### src/rtl/mult_arbiter.sv
`default_nettype none
// ============================================================================
// Module      : mult_arbiter
// Description : Round-robin arbiter sharing one sequential 4x4 multiplier
//               between two requesters, with a WAIT-state timeout.
// Revision    : 1.0 - initial release
// ============================================================================
module mult_arbiter #(
    parameter int TIMEOUT = 15
) (
    input  logic       clk,
    input  logic       rst,
    input  logic       req0,
    input  logic       req1,
    input  logic [3:0] a0,
    input  logic [3:0] b0,
    input  logic [3:0] a1,
    input  logic [3:0] b1,
    output logic       ack0,
    output logic       ack1,
    output logic       err0,
    output logic       err1,
    output logic [7:0] p0,
    output logic [7:0] p1,
    output logic       busy,
    output logic       mult_start,
    output logic [3:0] mult_a,
    output logic [3:0] mult_b,
    input  logic       mult_done,
    input  logic [7:0] mult_p
);

    localparam logic [1:0] c_IDLE  = 2'd0;
    localparam logic [1:0] c_ISSUE = 2'd1;
    localparam logic [1:0] c_WAIT  = 2'd2;
    localparam logic [1:0] c_RESP  = 2'd3;

    // The timeout fires on the edge where the counter would reach TIMEOUT.
    localparam logic [3:0] c_CNT_LAST = 4'(TIMEOUT - 1);

    logic [1:0] r_state;
    logic       r_last;
    logic       r_g;
    logic [3:0] r_cnt;
    logic       w_grant;

    // On a tie the requester that was not served last wins.
    assign w_grant = (req0 && req1) ? ~r_last : ~req0;

    always_ff @(posedge clk or posedge rst) begin
        if (rst) begin
            r_state    <= c_IDLE;
            r_last     <= 1'b1;
            r_g        <= 1'b0;
            r_cnt      <= 4'd0;
            mult_start <= 1'b0;
            mult_a     <= 4'd0;
            mult_b     <= 4'd0;
            ack0       <= 1'b0;
            ack1       <= 1'b0;
            err0       <= 1'b0;
            err1       <= 1'b0;
            p0         <= 8'd0;
            p1         <= 8'd0;
            busy       <= 1'b0;
        end else begin
            mult_start <= 1'b0;
            ack0       <= 1'b0;
            ack1       <= 1'b0;
            err0       <= 1'b0;
            err1       <= 1'b0;
            case (r_state)
                c_IDLE: begin
                    if (req0 || req1) begin
                        r_state    <= c_ISSUE;
                        r_g        <= w_grant;
                        r_last     <= w_grant;
                        mult_a     <= w_grant ? a1 : a0;
                        mult_b     <= w_grant ? b1 : b0;
                        mult_start <= 1'b1;
                        busy       <= 1'b1;
                    end
                end
                c_ISSUE: begin
                    r_state <= c_WAIT;
                    r_cnt   <= 4'd0;
                end
                c_WAIT: begin
                    r_cnt <= r_cnt + 4'd1;
                    // A completion on the timeout edge takes priority.
                    if (mult_done) begin
                        r_state <= c_RESP;
                        if (r_g) begin
                            p1   <= mult_p;
                            ack1 <= 1'b1;
                        end else begin
                            p0   <= mult_p;
                            ack0 <= 1'b1;
                        end
                    end else if (r_cnt == c_CNT_LAST) begin
                        r_state <= c_RESP;
                        if (r_g) begin
                            p1   <= 8'd0;
                            ack1 <= 1'b1;
                            err1 <= 1'b1;
                        end else begin
                            p0   <= 8'd0;
                            ack0 <= 1'b1;
                            err0 <= 1'b1;
                        end
                    end
                end
                c_RESP: begin
                    r_state <= c_IDLE;
                    busy    <= 1'b0;
                end
                default: begin
                    r_state <= c_IDLE;
                    busy    <= 1'b0;
                end
            endcase
        end
    end

endmodule
`default_nettype wire

### config.mk
export PLATFORM = asap7
export DESIGN_NAME = mult_arbiter
export DESIGN_NICKNAME = d
export VERILOG_FILES = /design/src/rtl/mult_arbiter.sv
export SDC_FILE = /design/constraint.sdc
export NUM_CORES = 1
export LEC_CHECK = 0
export ABC_AREA = 1
export BUFFER_PORTS_ARGS = -buffer_cell BUFx2_ASAP7_75t_R
export CORE_MARGIN = 2.5
export CORE_UTILIZATION = 58
export CORNER = TC
export DETAILED_ROUTE_END_ITERATION = 8
export PLACE_DENSITY_LB_ADDON = 0.25
export SETUP_SLACK_MARGIN = 30.0
export SYNTH_ARGS = -nofsm -noshare
export SYNTH_HDL_FRONTEND = slang
export SYNTH_SLANG_ARGS = --single-unit
### constraint.sdc
# times in ps, capacitances in fF
create_clock -name clk -period 430 [get_ports clk]
set_input_delay 21.5 -clock clk [delete_from_list [all_inputs] [get_ports clk]]
set_output_delay 21.5 -clock clk [all_outputs]
set_load 10 [all_outputs]
# Word level (Yosys, flattened, before mapping)
# Cells that the tools add are included.
[classes]
addsub = 1
eq_ne = 6
n_mux = 32
bitwise_logic = 3
n_reduce_logical = 11
[ops]
columns = ["cell", "n"]
rows = [
  ["two-way mux 8 bit", 8],
  ["two-way mux 1 bit", 16],
  ["two-way mux 4 bit", 2],
  ["case mux 2 bit (4 select lines)", 1],
  ["case mux 4 bit (2 select lines)", 1],
  ["two-way mux 2 bit", 3],
  ["AND reduction 2 bit", 3],
  ["AND reduction 3 bit", 2],
  ["nonzero test 2 bit", 3],
  ["adder 4 x 1 -> 4 bit, second input constant", 1],
  ["equality test 2 bit, second input constant", 2],
  ["equality test 4 bit, second input constant", 1],
  ["inequality test 3 bit, second input constant", 1],
  ["inverter 1 bit", 3],
  ["equality test 2 x 1 -> 1 bit, second input constant", 1],
  ["logical NOT 2 bit", 1],
  ["inequality test 2 bit, second input constant", 1],
  ["case mux 1 bit (2 select lines)", 1],
  ["logical AND 1 bit", 1],
  ["logical OR 1 bit", 1],
]
[totals]
regBits = 38
inputBits = 29
out_inout_bits = 30
wordCells = 67

# Logic depth before layout (Yosys ltp)
# Gate-level depths: netlist (run 1).
[depth]
word_depth = 4
mapped_depth = 7
depth_no_buf = 5

# Worst setup path before layout (run 1)
# OpenSTA, ideal clock, no wires.
[synth_timing]
path_type = "register to register"
start = "register r_cnt[0]"
end = "register p0[3]"
setup_time_ps = 25.3
arrival_time_ps = 202.9
t_required_ps = 404.7
path_slack_ps = 201.9
stages_incl_launch_ff = 8
path_buffers = 2
synth_period_minus_slack_ps = 228.1
cell_sequence = "DFFASRHQNx1 > INVx1 > NOR2x1 > AOI21x1 > BUFx6f > BUFx6f > OAI21x1 > NAND2x1"
[synth_via]
elab_chain_len = 3
[synth_rtl]
columns = ["item", "line_no", "source"]
rows = [
  ["start: declaration", "44", "logic [3:0] r_cnt;"],
  ["start signal: assignment", "89", "r_cnt <= r_cnt + 4'd1;"],
  ["equality test 4 bit", "100", "end else if (r_cnt == c_CNT_LAST) begin"],
  ["nonzero test 2 bit (no source line)", "-", ""],
  ["AND reduction 3 bit (no source line)", "-", ""],
  ["end signal: assignment", "97", "p0 <= mult_p;"],
  ["end: declaration", "23", "output logic [7:0] p0,"],
]
# No other way between the ends.
# A chain may end at the register's enable or synchronous reset.

# Worst setup path in the final report (run 1)
[layout_timing]
start = "register r_state[1]"
end = "register mult_a[2]"
[layout_via]
elab_chain_len = 2
[layout_rtl]
columns = ["item", "line_no", "source"]
rows = [
  ["start: declaration", "41", "logic [1:0] r_state;"],
  ["start signal: assignment", "52", "r_state <= c_IDLE;"],
  ["start signal: assignment", "75", "r_state <= c_ISSUE;"],
  ["start signal: assignment", "85", "r_state <= c_WAIT;"],
  ["logical NOT 2 bit", "72", "case (r_state)"],
  ["AND reduction 2 bit (no source line)", "-", ""],
  ["end signal: assignment", "78", "mult_a <= w_grant ? a1 : a0;"],
  ["end: declaration", "27", "output logic [3:0] mult_a,"],
]
# No other way between the ends.

==> results.md, run 1 <==
* Part of the power in registers at 0.298
* Leakage at 22.3 nW
* Total grt overflow at 0
* GR Util M2 at 0.0933
* Hold path startpoint: mult_p[0]
* Synth Flop Type: DFFASRHQNx1
* Top-count cell post-synth: INVx1
* Crit. End Element: flip-flop
* Post-route clock period utilization at 0.739
* Hold EP: p0[0]$_DFFE_PP0P_
* Fill cell count at 261
* R2r endpoint: mult_a[2]$_DFFE_PP0P_
* Via count at 2,155
* Peak VDD IR at 3.43 mV
* Fmax at 3.15 GHz
* Syn Area/Cell at between 0.1 and 0.15 um2
* Gate power share at 0.627
* Die X at 12.1 um
* Worst setup SP type: flip-flop
* CP arrival at 365 ps
* Post-synth top area cell: DFFASRHQNx1
* CTS tree: built
* Buf/Inv on CP at 2
* Initial core utilization at 0.616
* Tmin final at around 320 ps
* Via count of the first global-routing pass at 2,085
* Delay of the slowest critical-path stage at 81 ps
* Power Total at 0.627 mW
* Post-synth ARST share at 1.00
* Worst reg-to-reg setup slack at 112 ps
* Routed Antenna Nets at 0
* Synth cell types at 19
* Cell Area, Synth at 29.2 um2
* Switching share of power at 0.539
* Final hold vios at 0
* Routed wl M4 at 72 um
* Simple-Gate Fraction of Synth Area at 0.203
* Internal power at roughly 0.29 mW
* M4 Usage GRT at 0.0331
* Routed WL per cell at roughly 1.7 um
* Outcome: complete, no violations
* Switching Power at 0.338 mW
* Adder-Cell Fraction of Synth Area at 0
* Largest net degree at the start of global routing at 22
* Top cell type's share of synthesized area at 0.494
* Most frequent cells after synthesis: INVx1, DFFASRHQNx1, OAI21x1
* CTS root buf: BUFx2
* Worst path most repeated cell: NAND2x1
* Pwr/cell area at 16,600 mW/mm2
* Core area at 47.4 um2
* Least-Margin Pin Slew at 198 ps
* Ys Warns at 1
* RePlAce Congestion at about 0.53
* Initial DRC Count at 58
* Hold depth at 4
* IO Pins at 59
* CP top delay family: compound AO/OA/AOI/OAI gates
* Port-buffer cells at 58
* GRT Util Overall at 0.0523
* H-Tree Depth at 2
* Ant diodes at 0
* Total negative setup slack at 0 ps
* HP Class: input pin to flip-flop
* Die height at 12.1 um
* P&R area growth vs syn at 29.8%
* Yosys reg bits at 38
* Most Crowded Layer GR: M3
* R2R Path Start: r_state[1]$_DFFE_PP0P_
* Share of cells above drive strength 1 at 0.290
* Post-route DRC at 0
* First-pass GRT wire length at 999 um
* Worst-path cell chain: NAND2x1 -> AOI21x1 -> INVx2 -> NAND2x1 -> OAI21x1 -> BUFx2
* Rel. slew slack at 0.382
* Syn Inst Count at 211
* Clock Latency Late Sink at between 50 and 60 ps
* Routed length on M2 at 202 um
* Vias per cell at 5.70
* DR pass1 iterations at 4
* Clock sink count at 38
* Row count at 25
* RSZ-0062 raised after global routing: false
* XOR/XNOR Fraction of Synth Area at 0.0110
* Post-synthesis sequential area ratio at 0.494
* Synth top area cells: DFFASRHQNx1, OAI21x1, NAND2x1
* Final net count at 357
* R2R cell count at 6
* Compound-Gate Fraction of Synth Area at 0.183
* Worst Path Required at 477 ps
* Worst-path clk slew at 31 ps
* Critical path class: flip-flop to flip-flop
* M3 WL post-DR at ~300 um
* Hpwl dp at approximately 500 um
* DRT Wirelength at 627 um
* Worst-path fanout max at 14
* Crit-path slowest cell: AOI21x1
* Full die area at 146 um2
* M3 Usage GRT at 0.104
* CTS Buf Count at 5
* Clk_skew at 4.86 ps
* Clock Path Buffers at 2
* Slew Viols, Final at 0
* Setup violations, final at 0
* Post-Route Utilization at 0.799
* Clock power frac at 0.075
* Main combinational cell family by area after synthesis: simple AND/OR/NAND/NOR gates
* Max cap viols at 0
per-stage QoR:
stage | hold slack, ps | worst slack, ps | cells | cell area (um2)
after floorplan | 29.2 | 202 | 248 | 30.8
after global placement | 47.1 | 143 | 348 | 35.7
after detailed placement | 47.4 | 143 | 348 | 35.7
after CTS | 0.341 | 119 | 377 | 37.8
after global routing | 0.583 | 102 | 378 | 37.9
final | 2.85 | 112 | 378 | 37.9
tightest hold or removal path, stage by stage:
cell and delay (ps):
BUFx2 15, INVx1 10, OR4x1 18, NAND2x1 8
how the worst max path moves through the flow:
| stage | from | endpoint | slack [ps] | cells after the start |
|---|---|---|---|---|
| floorplan | r_cnt[0]$_DFFE_PP0P_ | p0[3]$_DFFE_PP0P_ | 202 | 7 |
| global placement | r_state[1]$_DFFE_PP0P_ | mult_a[0]$_DFFE_PP0P_ | 143 | 5 |
| detailed placement | r_state[1]$_DFFE_PP0P_ | mult_b[1]$_DFFE_PP0P_ | 143 | 5 |
| CTS | r_state[1]$_DFFE_PP0P_ | mult_a[2]$_DFFE_PP0P_ | 119 | 6 |
| global route | r_state[1]$_DFFE_PP0P_ | mult_a[2]$_DFFE_PP0P_ | 102 | 6 |
| finish | r_state[1]$_DFFE_PP0P_ | mult_a[2]$_DFFE_PP0P_ | 112 | 6 |
timing repair:
action | CTS | global route
hold buffers | 22 | 1
hold endpoints to repair | 16 | 2
setup buffers | 0 | 0
resized for setup | 0 | 0
layer usage:
layer / vias to the layer above / share of wire
M7: - / 0
M6: 0 / 0
M5: 0 / 0.077
M4: 40 / 0.11
M3: 137 / 0.48
M2: 1128 / 0.32
M1: 850 / -
placed cells by master, fill, tap and decap left out, drive strengths merged:
master,n
AO21,3
TIEHI,38
OR4,16
OAI21,36
AOI21,5
INV,50
BUF,89
XNOR2,1
OR3,3
OAI22,2
AND2,2
NOR2,15
DFFASRHQN,38
XOR2,1
NAND2,29
kinds of logic after synthesis:
group / after synthesis
compound gates: 46
xor+xnor: 2
buf+inv: 59
flops: 38
other cells: 1
simple gates: 65
state kept, by name, summed over array words and instances (netlist names):
signal,cells
ack0,1
p0,8
ack1,1
err0,1
r_cnt,4
mult_b,4
busy,1
r_state,2
p1,8
mult_start,1
r_last,1
r_g,1
mult_a,4
err1,1
area by class of cell:
type | instances | area (um2) | area share
Sequential cell | 38 | 14.4 | 0.380
Multi-Input combinational cell | 113 | 11.6 | 0.306
Timing Repair Buffer | 82 | 5.99 | 0.158
Inverter | 50 | 2.26 | 0.0597
Tie cell | 38 | 1.66 | 0.0439
Tap cell | 50 | 1.46 | 0.0385
Clock buffer | 7 | 0.510 | 0.0135
power by group through the flow:
| stage | Clock, mW | Sequential [mW] | Combinational, mW |
|---|---|---|---|
| after floorplan | 0 | 0.184 | 0.326 |
| after global placement | 0 | 0.189 | 0.374 |
| after detailed placement | 0 | 0.191 | 0.377 |
| after CTS | 0.0482 | 0.187 | 0.395 |
| after global routing | 0.0511 | 0.189 | 0.409 |
| final | 0.0468 | 0.187 | 0.393 |
No activity file was read; power rests on OpenSTA's default activity.
==> run 2, diff against run 1 <==
--- a/config.mk
+++ b/config.mk
@@ -5,10 +5,10 @@
 export SDC_FILE = /design/constraint.sdc
 export NUM_CORES = 1
 export LEC_CHECK = 0
-export ABC_AREA = 1
+export ABC_AREA = 0
 export BUFFER_PORTS_ARGS = -buffer_cell BUFx2_ASAP7_75t_R
 export CORE_MARGIN = 2.5
-export CORE_UTILIZATION = 58
+export CORE_UTILIZATION = 50
 export CORNER = TC
 export DETAILED_ROUTE_END_ITERATION = 8
 export PLACE_DENSITY_LB_ADDON = 0.25
==> constraint.sdc (replaced) <==
# times in ps, capacitances in fF
create_clock -name clk -period 270 [get_ports clk]
set_input_delay 13.5 -clock clk [delete_from_list [all_inputs] [get_ports clk]]
set_output_delay 13.5 -clock clk [all_outputs]
set_load 10 [all_outputs]
==> run 2 against run 1 <==
Net effect:
- the flow now finishes with violations (hold timing)
- synthesized cell count grew 5.2%
- sequential power rose by 58%
- first-iteration DRC count decreased by 34%
- die area increased by 22%
- clock skew increased by 0.36 ps
- hold slack worse by 3.0 ps
- critical path depth down 1
- clock-buffer cell count up 1
- routed wire length is 22% higher
- critical endpoint is now mult_b[2]$_DFFE_PP0P_
- largest cell class is now multi-input gates
==> results.md, run 2 <==
* Outcome: complete, but fails checks
* Failing checks: hold timing
* Post-synth ARST share at 1.00 (unchanged)
* Clock Path Buffers at 2 (unchanged)
* Via count of the first global-routing pass at 2,396 (+15%)
* P&R area growth vs syn at 27.8%
* Tmin final at 233 ps (-84.7 ps)
* Final net count at 372 (+4.2%)
* Yosys reg bits at 38 (unchanged)
* WHS at -0.140 ps (-2.99 ps)
* Post-route clock period utilization at 0.863 (+0.124)
* Crit. End Element: flip-flop
* Ys Warns at 1 (unchanged)
* Worst-path fanout max at 12 (-2)
* Max cap viols at 0 (unchanged)
* IO Pins at 59 (unchanged)
* RePlAce Congestion at 0.539 (+2.3%)
* Critical path class: flip-flop to flip-flop
* DRT Wirelength at 767 um (+22%)
* Fmax at 4.29 GHz (+36%)
* Multi-input gate area at 16.5 um2 (+43%)
* GRT Util Overall at 0.0521 (-0.000229)
* Post-CTS setup buffers at 0 (unchanged)
* Post-Route Utilization at 0.665 (-0.134)
* Total negative setup slack at 0 ps (unchanged)
* H-Tree Depth at 2 (unchanged)
* Slew Viols, Final at 0 (unchanged)
* Post-route DRC at 0 (unchanged)
* Initial DRC Count at 38 (-34%)
* Post-synthesis sequential area ratio at 0.414 (-0.0800)
* CTS Buf Count at 5 (unchanged)
* Clock Latency Late Sink at 53 ps (about the same)
* RSZ-0062 raised after global routing: false
* Hpwl dp at 568 um (+14%)
* Full die area at 178 um2 (+22%)
* Ant diodes at 0 (unchanged)
* Commonest non-fill, non-tap cell in the layout: BUFx2
* Clock sink count at 38 (unchanged)
* Least-Margin Pin Slew at 88.7 ps (-109 ps)
* Via count at 2,539 (+18%)
* Syn Inst Count at 222 (+5.2%)
* Commonest non-fill, non-tap cells in the layout: BUFx2, INVx1, DFFASRHQNx1, TIEHIx1, OA31x2
* Total grt overflow at 0 (unchanged)
* Post-synth top area cell: DFFASRHQNx1
* Clk_skew at 5.22 ps (+0.360 ps)
* Largest net degree at the start of global routing at 29 (+32%)
* DR pass1 iterations at 2 (-2)
* Top cell type's share of synthesized area at 0.414 (-0.0800)
* Row count at 30 (+20%)
* Routed WL per cell at 1.90 um (+14%)
* Power Total at 1.14 mW (+82%)
* Die height at 13.3 um (+10%)
* Vias per cell at 6.28 (+10%)
* Cell Area, Synth at 34.8 um2 (+19%)
* Die X at 13.3 um (+10%)
* Routed Antenna Nets at 0 (unchanged)
* First-pass GRT wire length at 1210 um (+21%)
* Peak VDD IR at 6.39 mV (+86%)
* CP arrival at 269 ps (-96 ps)
* Pwr/cell area at 25,700 mW/mm2 (+55%)
* Synth Flop Type: DFFASRHQNx1
* CTS root buf: BUFx2
* Rel. slew slack at 0.723 (+0.341)
* HP Class: input pin to async pin
* Top flop regs: p0 (8), p1 (8)
* Syn Area/Cell at 0.157 um2 (+13%)
* Synth top area cells: DFFASRHQNx1, AO211x2, OA31x2
* Synth cell types at 29 (+10)
* Leakage at 29.0 nW (+30%)
* Share of cells above drive strength 1 at 0.465 (+0.175)
* Worst-path clk slew at 37 ps (+6 ps)
* FF+latch area at 14.4 um2 (unchanged)
* Worst Path Required at 306 ps (-171 ps)
* Top-count cell post-synth: INVx1
* Initial core utilization at 0.520 (-0.0954)
* Final hold vios at 1 (+1)
* Core area at 66.9 um2 (+41%)
* Worst setup SP type: flip-flop
* Port-buffer cells at 58 (unchanged)
* CTS tree: built
* Setup violations, final at 0 (unchanged)
* Most frequent cells after synthesis: INVx1, DFFASRHQNx1, OA31x2
* Fill cell count at 351 (+34%)
run 2: cell count changes after synthesis, moves of 4 or more:
cell,before,now
OA31x2,0,17
BUFx2,5,12
AND5x1,0,16
AO21x1,3,11
OA211x2,0,4
AOI22x1,0,8
OA21x2,0,8
OAI21x1,36,3
OR4x1,16,0
NOR2x1,15,5
AO211x2,0,16
NAND2x1,29,10
run 2: cell type report:
cell class | instances | share of cell area
inverter | 48 | 0.0505
clock buffer | 8 | 0.0184
timing repair buffer | 95 | 0.160
tie | 38 | 0.0374
multi-input combinational | 117 | 0.371
tap | 60 | 0.0393
sequential | 38 | 0.324
run 2: what timing repair did:
item	4_1_cts	5_1_grt
endpoints found under the setup margin	0	2
hold buffers	25	0
endpoints found under the hold margin	61	0
gates resized for setup	0	1
run 2: metrics by stage:
stage | std cells | area [um2] | worst slack (ps)
after floorplan | 259 | 36.4 | 51.9
after global placement | 371 | 41.8 | 44.7
after detailed placement | 371 | 41.8 | 40.2
after CTS | 404 | 44.5 | 37.4
after global routing | 404 | 44.5 | 30.1
final | 404 | 44.5 | 36.9
run 2: cell families (layout without fill, tap and decap cells):
group                     count (synthesis)  count (layout)  synth area share
buffers and inverters                    66             151             0.111
xor gates and xnor gates                  2               2           0.00921
AOI/OAI and AO/OA                        71              71             0.336
and+or+nand+nor                          44              44             0.129
DFF                                      38              38             0.414
other                                     1              38           0.00126
run 2: power breakdown:
group          internal, mW  switching (mW)
clock network        0.0503          0.0542
registers             0.261          0.0356
logic                 0.270           0.471
total                 0.581           0.560
run 2: final timing paths:
path	from	end	slack, ps	cells after the start
hold reg to reg	busy$_DFFE_PP0P_	busy$_DFFE_PP0P_	56	1
setup reg to reg	r_state[0]$_DFFE_PP0P_	mult_b[2]$_DFFE_PP0P_	37	5
max in group asynchronous	rst	r_last$_DFFE_PP1P_	222	4
hold / removal	rst	p1[2]$_DFFE_PP0P_	-0.1	4
setup / recovery	r_state[0]$_DFFE_PP0P_	mult_b[2]$_DFFE_PP0P_	37	5
min in group clk	mult_done	err1$_DFF_PP0_	8	3
run 2: layer usage:
metal  track usage  vias to the layer above  wire length [um]
M5          0.0158                        0                36
M7               0                        -                 0
M4          0.0311                       37                98
M1               -                      981                 -
M6               0                        0                 0
M3           0.102                      135               361
M2           0.105                     1386               270
run 2: critical path, cell delays in order, from the launching register on:
cell         delay (ps)
DFFASRHQNx1          68
INVx2                12
OR3x1                46
BUFx3                45
AOI22x1              21
BUFx2                21
==> run 3, diff against run 2 <==
--- a/config.mk
+++ b/config.mk
@@ -10,6 +10,7 @@
 export CORE_MARGIN = 2.5
 export CORE_UTILIZATION = 50
 export CORNER = TC
+export CTS_BUF_LIST = BUFx4_ASAP7_75t_R BUFx8_ASAP7_75t_R BUFx16f_ASAP7_75t_R
 export DETAILED_ROUTE_END_ITERATION = 8
 export PLACE_DENSITY_LB_ADDON = 0.25
 export SETUP_SLACK_MARGIN = 30.0
==> run 3 against run 2 <==
Net effect:
- the run still ends with hold timing unresolved
- final area decreased by 0.79%
- non-clock buffer count fell by 5
- cell count shrank 1.2%
- sequential power about the same
- maximum frequency is 0.16% lower
- power rose by 0.21%
- largest cell class unchanged
- highest routed layer unchanged
==> results.md, run 3 (same netlist as run 2, synthesis figures left out) <==
* HP Class: input pin to async pin
* CP startpoint: r_g$_DFFE_PP0P_
* H-Tree Depth at 2 (unchanged)
* Design Area, Final at 44.1 um2 (-0.79%)
* Routed length on M2 at 269 um (-0.37%)
* Max cap viols at 0 (unchanged)
* Worst reg-to-reg setup slack at 37 ps (about the same)
* RePlAce Congestion at 0.539 (unchanged)
* Pwr/cell area at 25,900 mW/mm2 (+1.0%)
* Worst setup SP type: flip-flop
* Clock power frac at 0.094 (+0.002)
* Buf/Inv on CP at 1 (-2)
* Die X at 13.3 um (unchanged)
* CTS Buf Count at 5 (unchanged)
* Crit-path slowest cell: INVx1
* Worst-path fanout max at 17 (+5)
* Critical path class: flip-flop to flip-flop
* Post-Route Utilization at 0.659 (-0.00523)
* DRT Wirelength at 757 um (-1.3%)
* Worst Path Required at 310 ps (+3 ps)
* Internal power at 0.584 mW (+0.52%)
* Crit. End Element: flip-flop
* Total grt overflow at 0 (unchanged)
* Row count at 30 (unchanged)
* Vias per cell at 6.28 (-0.14%)
* Via count at 2,504 (-1.4%)
* Leakage at 28.7 nW (-1.1%)
* CTS tree: built
* Post-route clock period utilization at 0.865 (+0.00137)
* Rel. slew slack at 0.570 (-0.153)
* GRT Util Overall at 0.0514 (-0.000653)
* Clock sink count at 38 (unchanged)
* Ant diodes at 0 (unchanged)
* Peak VDD IR at 6.92 mV (+8.4%)
* Clk_skew at 3.22 ps (-2.00 ps)
* Top flop regs: p0 (8), p1 (8)
* PostCTS Resize Cnt at 0 (unchanged)
* Power Total at 1.14 mW (+0.21%)
* Final hold vios at 3 (+2)
* RSZ-0062 raised after global routing: false
* R2R Path Start: r_g$_DFFE_PP0P_
* Initial DRC Count at 27 (-29%)
* Fmax at 4.28 GHz (-0.16%)
* Via count of the first global-routing pass at 2,367 (-1.2%)
* Least-Margin Pin Slew at 138 ps (+48.9 ps)
* Full die area at 178 um2 (unchanged)
* DR pass1 iterations at 2 (unchanged)
* Routed WL per cell at 1.90 um (about the same)
* Routed Antenna Nets at 0 (unchanged)
* P&R area growth vs syn at 26.8%
* Switching share of power at 0.489 (-0.00157)
* Commonest non-fill, non-tap cells in the layout: BUFx2, INVx1, DFFASRHQNx1, TIEHIx1, OA31x2
* Worst-path clk slew at 24 ps (-13 ps)
* Worst-path cell chain: INVx1 -> AND5x1 -> AO211x2
* Hpwl dp at 568 um (unchanged)
* Cell area after placement at 41.8 um2 (unchanged)
* IO Pins at 59 (unchanged)
* Post-Place Cells at 371 (unchanged)
* M3 WL post-DR at 349 um (-3.3%)
* Post-route DRC at 0 (unchanged)
* Routed wl M4 at 100 um (+2.0%)
* First-pass GRT wire length at 1190 um (-1.2%)
* WHS at -0.502 ps (-0.361 ps)
* CP arrival at 273 ps (+4 ps)
* Total negative setup slack at 0 ps (unchanged)
* Port-buffer cells at 58 (unchanged)
* Layout Cells excl Fill at 399 (-1.2%)
* Clock Path Buffers at 2 (unchanged)
* CP top delay family: buffers and inverters
* Tmin final at 233 ps (+0.369 ps)
* Share of cells above drive strength 1 at 0.454 (-0.0108)
* Die height at 13.3 um (unchanged)
* Initial core utilization at 0.520 (unchanged)
* Clock Latency Late Sink at 55 ps (+2 ps)
* Outcome: complete, but fails checks
* Delay of the slowest critical-path stage at 69 ps (about the same)
* Part of the power in registers at 0.259 (about the same)
* Core area at 66.9 um2 (unchanged)
* Switching Power at 0.560 mW (-0.11%)
* CTS root buf: BUFx4
* Largest net degree at the start of global routing at 29 (unchanged)
* Gate power share at 0.646 (-0.003)
* Setup violations, final at 0 (unchanged)
* Failing checks: hold timing
* Slew Viols, Final at 0 (unchanged)
* Final net count at 367 (-1.3%)
* Commonest non-fill, non-tap cell in the layout: BUFx2
run 3: cell count changes in the layout (fill, tap and decap cells not counted), sizes merged:
cell / change
BUF: -6
INV: +1
run 3: area by class of cell:
cell class,count,area (um2)
Fill cell,351,22.8
Multi-Input combinational cell,117,16.5
Sequential cell,38,14.4
Timing Repair Buffer,90,6.74
Inverter,48,2.23
Tap cell,60,1.75
Tie cell,38,1.66
Clock buffer,7,0.787
Clock inverter,1,0.0583
run 3: timing repair:
action / in CTS / in global routing
hold endpoints to repair: 49 / 1
setup buffers: 0 / 0
hold buffers: 19 / 1
run 3: final timing paths:
path	to	cells after the start
worst max-delay path	p1[7]$_DFFE_PP0P_	3
worst min-delay path	p1[2]$_DFFE_PP0P_	4
worst max register to register	p1[7]$_DFFE_PP0P_	3
worst min register to register	busy$_DFFE_PP0P_	1
max in group asynchronous	r_last$_DFFE_PP1P_	4
min in group clk	p0[4]$_DFFE_PP0P_	3
run 3: routing by layer:
| metal | global-route usage | vias up | share of wire |
|---|---|---|---|
| M3 | 0.100 | 146 | 0.46 |
| M4 | 0.0282 | 40 | 0.13 |
| M1 | - | 971 | - |
| M6 | 0 | 0 | 0 |
| M5 | 0.0172 | 0 | 0.049 |
| M7 | 0 | - | 0 |
| M2 | 0.105 | 1347 | 0.36 |
run 3: power by group through the flow:
stage                     Combinational [mW]  Clock (mW)  Sequential, mW
after floorplan                        0.605           0           0.304
after global placement                 0.709           0           0.302
after detailed placement               0.717           0           0.302
after CTS                              0.744       0.108           0.297
after global routing                   0.772       0.113           0.300
final                                  0.740       0.108           0.297
run 3: tightest hold or removal path, cell delays in order:
cell   delay, ps
BUFx2         15
BUFx2         17
INVx1          9
BUFx3         35
run 3: stage by stage:
stage	worst slack, ps	hold WS [ps]
2_1_floorplan	51.9	31.4
3_3_place_gp	44.7	47.3
3_5_place_dp	40.2	47.7
4_1_cts	39.4	0.453
5_1_grt	32.3	0.195
6_report	36.5	-0.502
